==> config.mk <==
export PLATFORM = ihp-sg13g2
export DESIGN_NAME = keypad3c4r_emu
export DESIGN_NICKNAME = d
export VERILOG_FILES = /design/src/rtl/keypad3c4r_emu.sv
export SDC_FILE = /design/constraint.sdc
export NUM_CORES = 1
export LEC_CHECK = 0
export ABC_AREA = 1
export BUFFER_PORTS_ARGS = -buffer_cell sg13g2_buf_2
export CAP_MARGIN = 40
export CORE_AREA = 18 18 118 121
export DETAILED_ROUTE_END_ITERATION = 8
export DIE_AREA = 0 0 136 139
export GPL_ROUTABILITY_DRIVEN = 0
export PLACE_DENSITY_LB_ADDON = 0.25
export SLEW_MARGIN = 20
export SYNTH_ARGS = -nofsm -noshare
export SYNTH_HDL_FRONTEND = slang
export SYNTH_SLANG_ARGS = --single-unit
==> constraint.sdc <==
create_clock -name clk -period 2.6 [get_ports clk]
set_input_delay 0.13 -clock clk [delete_from_list [all_inputs] [get_ports clk]]
set_output_delay 0.13 -clock clk [all_outputs]
set_load 0.01 [all_outputs]
==> src/rtl/keypad3c4r_emu.sv <==
// Keypad matrix emulator: queued key codes are driven onto the column
// lines of a 3x4 keypad so a row-scanning reader sees real presses.
module keypad3c4r_emu #(
  parameter int DEPTH       = 4,
  parameter int HOLD_CYCLES = 8,
  parameter int GAP_CYCLES  = 4,
  parameter int CNT_W       = 16
) (
  input  logic                     clk,
  input  logic                     rst_n,
  input  logic                     code_valid,
  input  logic [3:0]               code,
  output logic                     code_ready,
  input  logic [3:0]               keypadr,
  output logic [2:0]               keypadc,
  output logic                     pressing,
  output logic                     busy,
  output logic [$clog2(DEPTH):0]   fifo_count
);

  localparam int AW = $clog2(DEPTH);
  localparam int CW = AW + 1;

  typedef enum logic [1:0] {
    IDLE,
    PRESS,
    GAP
  } state_e;

  state_e           state_q;
  logic [CNT_W-1:0] cnt_q;
  logic [3:0]       cur_q;
  logic             pressing_q;

  logic [3:0]    mem_q [DEPTH];
  logic [AW-1:0] wr_q;
  logic [AW-1:0] rd_q;
  logic [CW-1:0] count_q;

  logic       push;
  logic       pop;
  logic       nonempty;
  logic       hold_done;
  logic       gap_done;
  logic [3:0] head;
  logic [3:0] row_oh;
  logic [2:0] col_oh;

  assign nonempty   = (count_q != '0);
  assign code_ready = (count_q != CW'(DEPTH));
  assign push       = code_valid & code_ready;
  assign hold_done  = (cnt_q == CNT_W'(HOLD_CYCLES - 1));
  assign gap_done   = (cnt_q == CNT_W'(GAP_CYCLES - 1));
  assign head       = mem_q[rd_q];
  assign pop        = nonempty &
                      ((state_q == IDLE) |
                       ((state_q == GAP) & gap_done));

  assign fifo_count = count_q;
  assign pressing   = pressing_q;
  assign busy       = nonempty | (state_q != IDLE);

  always_ff @(posedge clk) begin
    if (push) begin
      mem_q[wr_q] <= code;
    end
  end

  always_ff @(posedge clk or negedge rst_n) begin
    if (!rst_n) begin
      wr_q    <= '0;
      rd_q    <= '0;
      count_q <= '0;
    end else begin
      if (push) wr_q <= wr_q + 1'b1;
      if (pop)  rd_q <= rd_q + 1'b1;
      unique case ({push, pop})
        2'b10:   count_q <= count_q + 1'b1;
        2'b01:   count_q <= count_q - 1'b1;
        default: ;
      endcase
    end
  end

  // Counter is cleared on every state change so it never wraps
  always_ff @(posedge clk or negedge rst_n) begin
    if (!rst_n) begin
      state_q    <= IDLE;
      cnt_q      <= '0;
      cur_q      <= 4'hf;
      pressing_q <= 1'b0;
    end else begin
      unique case (state_q)
        IDLE: begin
          if (pop) begin
            cur_q      <= head;
            cnt_q      <= '0;
            pressing_q <= (head <= 4'hb);
            state_q    <= PRESS;
          end
        end
        PRESS: begin
          if (hold_done) begin
            cnt_q      <= '0;
            pressing_q <= 1'b0;
            state_q    <= GAP;
          end else begin
            cnt_q <= cnt_q + 1'b1;
          end
        end
        GAP: begin
          if (gap_done) begin
            cnt_q <= '0;
            if (pop) begin
              cur_q      <= head;
              pressing_q <= (head <= 4'hb);
              state_q    <= PRESS;
            end else begin
              state_q <= IDLE;
            end
          end else begin
            cnt_q <= cnt_q + 1'b1;
          end
        end
        default: begin
          cnt_q      <= '0;
          pressing_q <= 1'b0;
          state_q    <= IDLE;
        end
      endcase
    end
  end

  always_comb begin
    row_oh = 4'b0000;
    col_oh = 3'b000;
    unique case (cur_q)
      4'h1: begin row_oh = 4'b0001; col_oh = 3'b001; end
      4'h2: begin row_oh = 4'b0001; col_oh = 3'b010; end
      4'h3: begin row_oh = 4'b0001; col_oh = 3'b100; end
      4'h4: begin row_oh = 4'b0010; col_oh = 3'b001; end
      4'h5: begin row_oh = 4'b0010; col_oh = 3'b010; end
      4'h6: begin row_oh = 4'b0010; col_oh = 3'b100; end
      4'h7: begin row_oh = 4'b0100; col_oh = 3'b001; end
      4'h8: begin row_oh = 4'b0100; col_oh = 3'b010; end
      4'h9: begin row_oh = 4'b0100; col_oh = 3'b100; end
      4'ha: begin row_oh = 4'b1000; col_oh = 3'b001; end
      4'h0: begin row_oh = 4'b1000; col_oh = 3'b010; end
      4'hb: begin row_oh = 4'b1000; col_oh = 3'b100; end
      default: ;
    endcase
  end

  // Unregistered so the scanner sees the column in the cycle it drives the row
  always_comb begin
    keypadc = 3'b000;
    if ((state_q == PRESS) && |(row_oh & keypadr)) begin
      keypadc = col_oh;
    end
  end

endmodule
### Word level (Yosys, flattened, before mapping)

Memory sizes are Yosys's and may differ from the RTL's.
Index checks and enable logic that the tools add are counted.

| storage, ports and cells | value |
|---|---|
| logic and storage cells | 81 |
| bits in writable memories | 16 |
| input port bits | 11 |
| output and inout port bits | 9 |
| bits in registers | 30 |
| memories kept | 1 |

| operators by class | value |
|---|---|
| $add $sub $neg | 5 |
| reduce and logical (&&, ||, !) cells | 18 |
| magnitude comparators | 1 |
| mux-type cells | 22 |
| eq/ne operators | 21 |
| bitwise logic cells | 6 |

Memories:

| memory | words | bits a word | rd ports | clocked after memory_dff | write ports | line | source |
|---|---|---|---|---|---|---|---|
| mem_q | 4 | 4 | 1 | 0 | 1 | 35 | `logic [3:0] mem_q [DEPTH];` |

Operators with widths:

| operator | count |
|---|---|
| 2-to-1 mux 16 bit | 3 |
| one-hot mux 16 bit (3 select lines) | 1 |
| adder 16 x 1 -> 16 bit, second input constant | 1 |
| equality test 16 x 2 -> 1 bit, second input constant | 1 |
| equality test 16 x 3 -> 1 bit, second input constant | 1 |
| equality test 4 x 3 -> 1 bit, second input constant | 4 |
| equality test 4 bit, second input constant | 4 |
| one-hot mux 4 bit (4 select lines) | 1 |
| OR reduction 4 bit | 4 |
| OR reduction 3 bit | 4 |
| one-hot mux 3 bit (3 select lines) | 1 |
| equality test 4 x 2 -> 1 bit, second input constant | 2 |
| 2-to-1 mux 4 bit | 2 |
| one-hot mux 4 bit (2 select lines) | 1 |
| 2-to-1 mux 1 bit | 6 |
| 2-to-1 mux 2 bit | 3 |
| != test 2 bit, second input constant | 3 |
| one-hot mux 2 bit (3 select lines) | 1 |
| one-hot mux 3 bit (2 select lines) | 1 |
| nonzero test 2 bit | 3 |
| adder 2 x 1 -> 2 bit, second input constant | 2 |
| AND 4 bit | 1 |
| equality test 2 x 1 -> 1 bit, second input constant | 2 |
| equality test 2 bit, second input constant | 2 |
| 15 further kinds | 19 |

### Logic depth before layout (Yosys ltp)

Gate-level depths: netlist (run 1).

| depth | value |
|---|---|
| word-level depth | 7 |
| gate-level depth with buffers | 10 |
| gate-level depth less buffers | 10 |

### Worst setup path after synthesis (run 1)

OpenSTA, ideal clock, no wires.

| timing | value |
|---|---|
| kind | register -> register |
| from | reg cnt_q[1] |
| to | reg cnt_q[15] |
| setup time | 0.119 ns |
| required time | 2.481 ns |
| arrival | 0.941 ns |
| path buffers | 0 |
| clock period less this slack | 1.060 ns |
| stages on the path, launching flop included | 10 |
| slack | 1.540 ns |
| cell sequence | dfrbpq_1 > nand2_2 > nor2b_2 > nand2_2 > nor3_2 > nand3_1 > nor3_2 > nand2_1 > nand2b_1 > nor2b_2 |

| between the ends | value |
|---|---|
| word-level cells in the longest chain between the ends | 5 |
| elaborated cells between the ends (all ways) | 10 |
| those cells by class | 1 x add/sub; 3 x eq/ne; 3 x mux; 3 x bitwise |

RTL lines:

| element | line | source |
|---|---|---|
| from (decl) | 31 | `logic [CNT_W-1:0] cnt_q;` |
| from (signal assigned) | 108 | `cnt_q <= cnt_q + 1'b1;` |
| from (signal assigned) | 122 | `cnt_q <= cnt_q + 1'b1;` |
| parallel branches: the longest is 5 deep, another holds adder 16 x 1 -> 16 bit | - |  |

Several ways; the timed one is not identified.
A chain may end at the register's enable or synchronous reset.

### Worst setup path in the final report (run 1)

| timing | value |
|---|---|
| from | reg count_q[0], in the netlist fifo_count[0] |
| to | out busy |

| between the ends | value |
|---|---|
| word-level cells in the longest chain between the ends | 2 |

RTL lines:

| element | line | source |
|---|---|---|
| from (decl) | 38 | `logic [CW-1:0] count_q;` |
| from (signal assigned) | 78 | `2'b10: count_q <= count_q + 1'b1;` |
| from (signal assigned) | 79 | `2'b01: count_q <= count_q - 1'b1;` |
| nonzero test 3 bit | 49 | `assign nonempty = (count_q != '0);` |
| bitwise OR 1 bit | 61 | `assign busy = nonempty \| (state_q != IDLE);` |
| to (decl) | 17 | `output logic busy,` |

No other way between the ends.

==> reports/metrics.yaml, run 1 <==
first_iter_violations: 99
io_buffers: 19
grt_start_max_net_pins: 9
antenna_found_initial: 0
hold_viol_final: 0
finalPower_mw: 2.391
stdcell_area_mm2: 0.004832
yosys.area_share.simple_pct: 24.74
wl_metal3_um: 2534
ys_seq_area_share_pct: 51.39
clock_skew_ps: 3.229
rsz0062_at_grt: "false"
slew_headroom_pct: 85.75
path_max_fanout: 7
grt.total_usage_pct: 5.513
max_cap_violations: 0
drive_above_1_share_pct: 13.87
hold_buffers: 0
ir_drop_v: 0.009412
worstHoldPathType: "input port to async pin"
start_util_pct: 43.25
cpPeakStageDelay_ps: 300
reg2reg_depth: 8
max_freq_ghz: 0.7347
rows: 27
cts_sinks: 46
dp_cells: 335
slowest_stage: "nor4_2"
grt_pass1_vias: 2021
r2r-start: "fifo_count[0]"
area_growth_pct: 10.18
nWellTaps: 0
cp_top_family: "buffers and inverters"
final-setup-viol-count: 0
wirelength_um: 6880
nNetsFinal: 357
powerDensity_mw_per_mm2: 494.9
cp.arrival_ps: 1230
finalCritPeriodShare_pct: 52.35
remaining_drc_errors: 0
worstPathRequired_ps: 2470
path_clk_slew_ps: 40
critical_path_class: "flop to primary output"
synth-compound-area-share_pct: 14.48
drv_slew: 0
cts_tree: "done"
r2r_setup_slack_ps: 1310
yosysWarnings: 1
core_mm2: 0.01014
synth_xor_area_share_pct: 1.986
synth_area_mm2: 0.004385
synth_cells: 297
cp_cell_sequence: "inv_1 > nand2_1 > nor4_2 > inv_2 > buf_1 > buf_2"
fp.dieW_um: 136
dieArea_mm2: 0.01890
via_per_inst: 5.676
grt_pass1_wl_um: 11790
wl_per_cell_um: 19.88
synth_comb_area_leader: "simple AND/OR/NAND/NOR gates"
worst-path-buf-inv: 4
setup.worst_path.start_class: "flop"
stdcell_count: 346
worstMarginPinSlew_ps: 357.3
drt-metal2-wl_um: 4185
cts_setup_buffers: 0
grt_overflow: 0
worst_slack_ps: 1239
die_h_um: 139
drv_fanout: 0
muxShareOfSynthArea_pct: 0.8275
avgSynthCellArea_um2: 14.77
clk_latency_ps: 230
clk_path_buf_depth: 2
ys_ff_latch: 46
ys.flop_type: "dfrbpq_1"
num_vias: 1964
diodes: 0
cts_root_buf: "buf_4"
drtPass1Iterations: 4
post-place-ws_ps: 1341
io_pins: 20
hpwl_um: 5433
worstSetupEndpointType: "primary output"
wl_metal4_um: 160
htreeDepth: 3
cellLeakagePower_nw: 345.4
fin_crit_ps: 1361
tns_ps: 0
cts_buffers: 9
ys_types: 27
postPlaceCellArea_mm2: 0.004690
status: "finished clean"
cts_resized: 0
r2r_end: "mem_q[0][0]"
antenna_left: 0
[flip-flops by register name (all words and copies together) (netlist names)]
signal,cells
fifo_count,3
mem_q,16
rd_q,2
pressing,1
wr_q,2
cur_q,4
state_q,2
cnt_q,16
[how the worst max path moves through the flow]
stage / startpoint / cells after the start / to
after floorplan: cnt_q[1] / 9 / cnt_q[15]
after global placement: fifo_count[0] / 8 / mem_q[0][3]
after detailed placement: fifo_count[0] / 8 / mem_q[0][0]
after CTS: fifo_count[0] / 6 / busy
after global routing: fifo_count[0] / 6 / busy
final: fifo_count[0] / 6 / busy
[kinds of logic after synthesis]
| group | after synthesis |
|---|---|
| xor+xnor | 6 |
| simple gates | 128 |
| buf+inv | 47 |
| other cells | 1 |
| flops | 46 |
| compound gates | 67 |
| mux | 2 |
[area by class of cell]
cell class	instances	area, um^2
clock inverters	2	10.89
multi-input cells	203	1843
repair buffers	28	237.7
fillers	637	5309
flip-flops and latches	46	2253
clock buffers	9	130.6
inverters	42	239.5
tie cells	16	116.1
[stage by stage]
stage               util [%]  hold slack, ps
CTS                    47.65           101.4
global route           47.65           90.71
global placement       46.25           272.8
detailed placement     46.25           282.3
floorplan                  -           227.0
finish                 47.65           110.8
[Yosys cell counts, types with 2 or more instances]
library cell	number	area share (%)
nand2_1	60	9.9
dfrbpq_1	46	51
o21ai_1	37	7.7
inv_1	36	4.5
nor2_1	24	4.0
a21oi_1	23	4.8
nand3_1	18	3.7
inv_2	6	0.99
xnor2_1	6	2.0
nand2_2	4	0.99
nor2_2	4	0.99
a221oi_1	3	0.99
buf_2	3	0.62
nand3b_1	3	0.87
nor3_1	3	0.62
nor3_2	3	1.1
a21o_1	2	0.58
a22oi_1	2	0.49
and3_1	2	0.58
buf_1	2	0.33
mux2_1	2	0.83
nand2b_1	2	0.41
nor2b_2	2	0.58
[metal layers]
layer,track usage (%),share of wire (%)
Metal2,15.21,61
Metal3,7.597,37
Metal4,0,2.3
Metal5,0,0
[worst reg2reg max path: stages (launching register included)]
cell	delay, ps
dfrbpq_1	200
inv_1	50
nand2_1	60
inv_1	80
nand2_1	60
nand2_1	110
inv_1	130
nand3_1	300
o21ai_1	160
[power breakdown]
group / switching, mW / internal (mW) / total (mW)
clock: 0.148 / 0.129 / 0.278
combinational: 0.429 / 0.266 / 0.695
sequential: 0.118 / 1.30 / 1.42
total: 0.695 / 1.70 / 2.39
[placed cells by master, fill, tap and decap left out, types with 3 or more instances in the layout]
master / n
a21oi_1: 23
nor3_1: 3
o21ai_1: 37
buf_1: 9
nand2_2: 4
inv_2: 6
nand2_1: 60
inv_1: 38
nand3b_1: 3
nor2_1: 24
buf_2: 19
dfrbpq_1: 46
buf_4: 9
nor2_2: 4
nor3_2: 3
xnor2_1: 6
tiehi: 16
a221oi_1: 3
nand3_1: 18
(Power assumes the default switching activity.)
==> inputs of run 2 (changes only) <==
--- a/config.mk
+++ b/config.mk
@@ -5,12 +5,12 @@
 export SDC_FILE = /design/constraint.sdc
 export NUM_CORES = 1
 export LEC_CHECK = 0
-export ABC_AREA = 1
+export ABC_AREA = 0
 export BUFFER_PORTS_ARGS = -buffer_cell sg13g2_buf_2
 export CAP_MARGIN = 40
-export CORE_AREA = 18 18 118 121
+export CORE_AREA = 18 18 121 124
 export DETAILED_ROUTE_END_ITERATION = 8
-export DIE_AREA = 0 0 136 139
+export DIE_AREA = 0 0 139 142
 export GPL_ROUTABILITY_DRIVEN = 0
 export PLACE_DENSITY_LB_ADDON = 0.25
 export SLEW_MARGIN = 20
==> constraint.sdc (replaced) <==
create_clock -name clk -period 1.1 [get_ports clk]
set_input_delay 0.055 -clock clk [delete_from_list [all_inputs] [get_ports clk]]
set_output_delay 0.055 -clock clk [all_outputs]
set_load 0.01 [all_outputs]
==> run 2 against run 1 <==
Net effect: the run now ends with setup timing unresolved; critical path depth rose by 2; wire length is 12% higher; largest power group unchanged; global-route usage grew 0.17 points.
==> reports/metrics.yaml, run 2 <==
status: "finished with violations"  # was finished clean
violations: "setup timing"
synth_most_common_cell: "dfrbpq_1"  # was nand2_1
cts_sinks: 46  # unchanged
rsz0062_at_grt: "true"  # was false
htreeDepth: 3  # unchanged
worstMarginPinSlew_ps: 269.6  # was 357.3 ps
grt_pass1_wl_um: 12680  # was 11,790 um
postPlaceCellArea_mm2: 0.005229  # was 0.004690 mm^2
ir_drop_v: 0.008532  # was 0.009412 V
cellLeakagePower_nw: 338.2  # was 345.4 nW
cts_root_buf: "buf_4"  # unchanged
ys_types: 31  # was 27
io_buffers: 19  # unchanged
synth_top_area_share_pct: 49.05  # was 51.39%
rows: 27  # unchanged
worst_slack_ps: -72.93  # was 1239 ps
yosys-top-cells-count: "46 x dfrbpq_1, 24 x o21ai_1, 22 x mux2_1"  # was 60 x nand2_1, 46 x dfrbpq_1, 37 x o21ai_1
finalPower_mw: 6.350  # was 2.391 mW
die_h_um: 142  # was 139 um
max_freq_ghz: 0.8526
synth_top_cell_by_area: "dfrbpq_1"  # unchanged
clk_path_buf_depth: 2  # unchanged
yosysWarnings: 1  # unchanged
dieArea_mm2: 0.01974  # was 0.01890 mm^2
reg_top3: "cnt_q: 16 flops, mem_q: 16 flops, cur_q: 4 flops"  # unchanged
powerDensity_mw_per_mm2: 1140  # was 494.9 mW/mm^2
num_vias: 2132  # was 1,964
ys_ff_latch: 46  # unchanged
hold_buffers: 0  # unchanged
hpwl_um: 5925  # was 5433 um
clkPwrFrac_pct: 11.6  # about the same
io_pins: 20  # unchanged
path_max_fanout: 6  # was 7
cp.arrival_ps: 1280  # was 1230 ps
first_iter_violations: 144  # was 99
cts_tree: "done"  # unchanged
ys_top_cells_by_area: "dfrbpq_1 49%, mux2_1 8.7%, o21ai_1 4.7%"  # was dfrbpq_1 51%, nand2_1 9.9%, o21ai_1 7.7%
drive_above_1_share_pct: 19.13  # was 13.87%
grt_start_max_net_pins: 9  # unchanged
area_growth_pct: 21.25  # was 10.18%
drv_fanout: 0  # unchanged
worstSetupEndpointType: "flop"  # was primary output
ys_seq_area_share_pct: 49.05  # was 51.39%
max_cap_violations: 0  # unchanged
finalCritPeriodShare_pct: 106.6
drtPass1Iterations: 4  # unchanged
remaining_drc_errors: 0  # unchanged
p_switching_mw: 1.712  # was 0.6955 mW
synth_cells: 267  # was 297
path_clk_slew_ps: 50  # was 40 ps
final-setup-viol-count: 12  # was 0
via_per_inst: 5.825  # was 5.676
clock_skew_ps: 6.140  # was 3.229 ps
ys.flop_type: "dfrbpq_1"  # unchanged
clk_latency_ps: 230  # about the same
fin_crit_ps: 1173
final_cell_mix: "54 x buf_1, 33 x dfrbpq_1, 29 x buf_2, 24 x o21ai_1, 22 x mux2_1"  # was 60 x nand2_1, 46 x dfrbpq_1, 38 x inv_1, 37 x o21ai_1, 24 x nor2_1
stdcell_area_mm2: 0.005570  # was 0.004832 mm^2
final_common_cell: "buf_1"  # was nand2_1
p_int_mw: 4.638  # was 1.696 mW
nWellTaps: 0  # unchanged
switching_share_pct: 26.95  # was 29.08%
antenna_found_initial: 0  # unchanged
worstHoldPathType: "input port to flop"  # was input port to async pin
nNetsFinal: 372  # was 357
cts_buffers: 9  # unchanged
grt_overflow: 0  # unchanged
avgSynthCellArea_um2: 17.21  # was 14.77 um^2
slew_headroom_pct: 89.25  # was 85.75%
core_mm2: 0.01048  # was 0.01014 mm^2
wirelength_um: 7696  # was 6880 um
fp.dieW_um: 139  # was 136 um
grt.total_usage_pct: 5.683  # was 5.513%
drv_slew: 0  # unchanged
start_util_pct: 43.82  # was 43.25%
setup.worst_path.start_class: "flop"  # unchanged
pwr-share-comb_pct: 34.7  # was 29.1%
diodes: 0  # unchanged
hold_viol_final: 0  # unchanged
wl_per_cell_um: 21.03  # was 19.88 um
critical_path_class: "flop to flop"  # was flop to primary output
antenna_left: 0  # unchanged
synth_area_mm2: 0.004594  # was 0.004385 mm^2
grt_pass1_vias: 2166  # was 2,021
seqPwrFrac_pct: 53.7  # was 59.3%
worstPathRequired_ps: 1210  # was 2470 ps
[run 2: worst max-delay path: stages, from the launching register on]
cell	delay, ps
dfrbpq_2	200
nor4_2	140
nand4_1	170
o21ai_1	120
buf_2	120
nand2_2	70
buf_8	100
buf_1	70
a21oi_1	60
[run 2: repair_timing]
| action | in CTS | in global routing |
|---|---|---|
| pin swaps | 7 | 11 |
| resized for setup | 11 | 13 |
| setup endpoints to repair | 19 | 25 |
| setup buffers | 5 | 3 |
[run 2: cell type report]
class                      count  area, um^2
sequential                    46        2277
fill                         577        4913
tie                           16       116.1
clock buffer                  14       166.9
timing repair buffer          82       704.0
multi-input combinational    189        2199
clock inverter                 2       10.89
inverter                      17       96.16
[run 2: logic make-up after synthesis]
group / after synthesis / share of synthesized area (%)
buffers and inverters: 31 / 4.542
other: 1 / 0.1580
AOI/OAI and AO/OA: 57 / 12.16
xor gates and xnor gates: 9 / 2.844
DFF: 46 / 49.05
muxes: 26 / 12.01
and+or+nand+nor: 97 / 19.23
[run 2: metrics by stage]
stage               instances  worst slack [ps]  util, %  setup TNS (ps)  hold slack [ps]
finish                    366            -72.93    53.13          -490.7            39.07
global route              366            -143.3    53.13           -1841            12.33
CTS                       363            -72.72    52.35          -499.6            27.12
global placement          342            -74.51    49.88          -509.5            273.1
detailed placement        342            -106.1    49.88          -627.8            274.2
floorplan                 282            -89.39        -          -444.8            152.0
[run 2: metal layers]
layer	part of all wire [%]	global-route usage (%)	routed length (um)
Metal5	0	0	0
Metal4	1.8	0	139
Metal3	47	9.196	3633
Metal2	51	14.21	3923
[run 2: path summary, 6_finish.rpt]
path | from | endpoint | slack, ps | cells past startpoint
max | cnt_q[3] | cur_q[2] | -70 | 8
min reg2reg | pressing | pressing | 310 | 2
min | code[3] | mem_q[0][3] | 40 | 2
max reg2reg | cnt_q[3] | cur_q[2] | -70 | 8
max in group asynchronous | rst_n | cur_q[0] | 720 | 2
min in group asynchronous | rst_n | cnt_q[4] | 80 | 1
[run 2: power by group through the flow]
stage	Sequential (mW)	Clock (mW)	Combinational (mW)
final	3.41	0.737	2.20
after global routing	3.46	0.829	2.46
after CTS	3.41	0.751	2.18
after detailed placement	3.42	0	2.12
after global placement	3.41	0	2.10
after floorplan	3.34	0	1.53
==> inputs of run 3 (changes only) <==
==> constraint.sdc (replaced) <==
create_clock -name clk -period 1.07 [get_ports clk]
set_input_delay 0.0535 -clock clk [delete_from_list [all_inputs] [get_ports clk]]
set_output_delay 0.0535 -clock clk [all_outputs]
set_load 0.01 [all_outputs]
==> run 3 against run 2 <==
Net effect: the run still ends with setup timing unresolved; setup slack worse by 6.6 ps; wire length is 0.70% higher; clock power is 3.8% higher; critical path type unchanged; critical endpoint is now cur_q[1]; largest power group unchanged.
==> reports/metrics.yaml, run 3 (synthesis gave the netlist of run 2 again) <==
status: "finished with violations"  # unchanged
violations: "setup timing"  # unchanged
cp.arrival_ps: 1270  # was 1280 ps
tns_ps: -763.0  # was -490.7 ps
antenna_found_initial: 0  # unchanged
num_vias: 2144  # was 2,132
drv_slew: 0  # unchanged
clk_latency_ps: 240  # was 230 ps
max_cap_violations: 0  # unchanged
worstPathRequired_ps: 1190  # was 1210 ps
clk_path_buf_depth: 2  # unchanged
critical_path_class: "flop to flop"  # unchanged
r2r_end: "cur_q[1]"  # was cur_q[2]
hpwl_um: 5725  # was 5925 um
dieArea_mm2: 0.01974  # unchanged
worstMarginPinSlew_ps: 227.8  # was 269.6 ps
diodes: 0  # unchanged
antenna_left: 0  # unchanged
rows: 27  # unchanged
nWellTaps: 0  # unchanged
worstHoldPathType: "input port to async pin"  # was input port to flop
nNetsFinal: 384  # was 372
rsz0062_at_grt: "true"  # unchanged
ir_drop_v: 0.01171  # was 0.008532 V
via_per_inst: 5.672  # was 5.825
grt.total_usage_pct: 5.672  # was 5.683%
grt_pass1_wl_um: 12550  # was 12,680 um
pwr-share-comb_pct: 35.8  # was 34.7%
hold_viol_final: 0  # unchanged
max_freq_ghz: 0.8699  # was 0.8526 GHz
first_iter_violations: 188  # was 144
cts_sinks: 46  # unchanged
final_common_cell: "buf_1"  # unchanged
cts_tree: "done"  # unchanged
die_h_um: 142  # unchanged
finalCritPeriodShare_pct: 107.4  # was 106.6%
hold_ws_ps: 27.19  # was 39.07 ps
clkPwrFrac_pct: 11.5  # was 11.6%
wirelength_um: 7750  # was 7696 um
worstSetupEndpointType: "flop"  # unchanged
start_util_pct: 43.82  # unchanged
path_clk_slew_ps: 50  # about the same
fp.dieW_um: 139  # unchanged
path_max_fanout: 5  # was 6
r2r_setup_slack_ps: -80  # was -70 ps
cellLeakagePower_nw: 330.9  # was 338.2 nW
grt_overflow: 0  # unchanged
wl_per_cell_um: 20.50  # was 21.03 um
p_switching_mw: 1.806  # was 1.712 mW
area_growth_pct: 24.68  # was 21.25%
postPlaceCellArea_mm2: 0.005251  # was 0.005229 mm^2
fin_crit_ps: 1150  # was 1173 ps
dp_cells: 344  # was 342
reg2reg_depth: 7  # was 8
io_pins: 20  # unchanged
p_int_mw: 4.875  # was 4.638 mW
htreeDepth: 3  # unchanged
remaining_drc_errors: 0  # unchanged
slew_headroom_pct: 90.92  # was 89.25%
cts_buffers: 9  # unchanged
utilization_pct: 54.64  # was 53.13%
drive_above_1_share_pct: 23.54  # was 19.13%
core_mm2: 0.01048  # unchanged
r2r-start: "cnt_q[12]"  # was cnt_q[3]
setup.worst_path.start_class: "flop"  # unchanged
stdcell_count: 378  # was 366
final-setup-viol-count: 15  # was 12
drtPass1Iterations: 4  # unchanged
stdcell_area_mm2: 0.005728  # was 0.005570 mm^2
final_cell_mix: "56 x buf_1, 36 x buf_2, 30 x dfrbpq_1, 24 x o21ai_1, 22 x mux2_1"  # was 54 x buf_1, 33 x dfrbpq_1, 29 x buf_2, 24 x o21ai_1, 22 x mux2_1
drv_fanout: 0  # unchanged
grt_pass1_vias: 2184  # was 2,166
clock_skew_ps: 13.51  # was 6.140 ps
grt_start_max_net_pins: 9  # unchanged
reg_top3: "cnt_q: 16 flops, mem_q: 16 flops, cur_q: 4 flops"  # unchanged
powerDensity_mw_per_mm2: 1166  # was 1140 mW/mm^2
switching_share_pct: 27.02  # was 26.95%
cts_root_buf: "buf_4"  # unchanged
io_buffers: 19  # unchanged
seqPwrFrac_pct: 52.7  # was 53.7%
worst_slack_ps: -79.57  # was -72.93 ps
## run 3: through the flow
step / setup slack [ps] / power, mW
floorplan: -118.5 / 5.011
global placement: -93.29 / 5.666
detailed placement: -134.5 / 5.691
CTS: -108.9 / 6.552
global route: -170.1 / 7.088
finish: -79.57 / 6.681
## run 3: per-layer routing
layer   GRT usage, %  vias up  wire [um]
Metal1             -     1181          -
Metal2         14.74      934       4177
Metal4             0        0        155
Metal3         8.769       29       3417
Metal5             0        -          0
## run 3: timing repair
action	4_1_cts	5_1_grt
hold endpoints to repair	0	0
pin swaps	16	12
resized for setup	18	19
setup buffers	7	12
setup endpoints to repair	21	43
hold buffers	0	0
## run 3: worst max path at each step
| stage | start | to | slack, ps | depth (start not counted) |
|---|---|---|---|---|
| after floorplan | cnt_q[3] | cnt_q[12] | -120 | 5 |
| after global placement | cnt_q[12] | fifo_count[2] | -90 | 6 |
| after detailed placement | cnt_q[12] | pressing | -130 | 5 |
| after CTS | cnt_q[15] | rd_q[1] | -110 | 6 |
| after global routing | cnt_q[12] | rd_q[1] | -170 | 7 |
| final | cnt_q[12] | cur_q[1] | -80 | 7 |
## run 3: layout make-up
type | instances | area [um^2]
Fill cell | 576 | 4756
Sequential cell | 46 | 2283
Multi-Input combinational cell | 189 | 2223
Timing Repair Buffer | 94 | 834.6
Clock buffer | 14 | 166.9
Tie cell | 16 | 116.1
Inverter | 17 | 94.35
Clock inverter | 2 | 10.89
## run 3: power groups by stage
stage	combinational, mW	sequential, mW	clock (mW)
floorplan	1.58	3.43	0
global route	2.66	3.58	0.857
CTS	2.26	3.51	0.782
detailed placement	2.16	3.53	0
global placement	2.14	3.52	0
finish	2.39	3.52	0.765
## run 3: worst max-delay path: stages (launching register included)
cell and delay, ps:
dfrbpq_2 190, nor4_2 160, nand4_1 160, o21ai_1 120, buf_2 110, nand2_2 50
buf_4 100, mux2_1 130
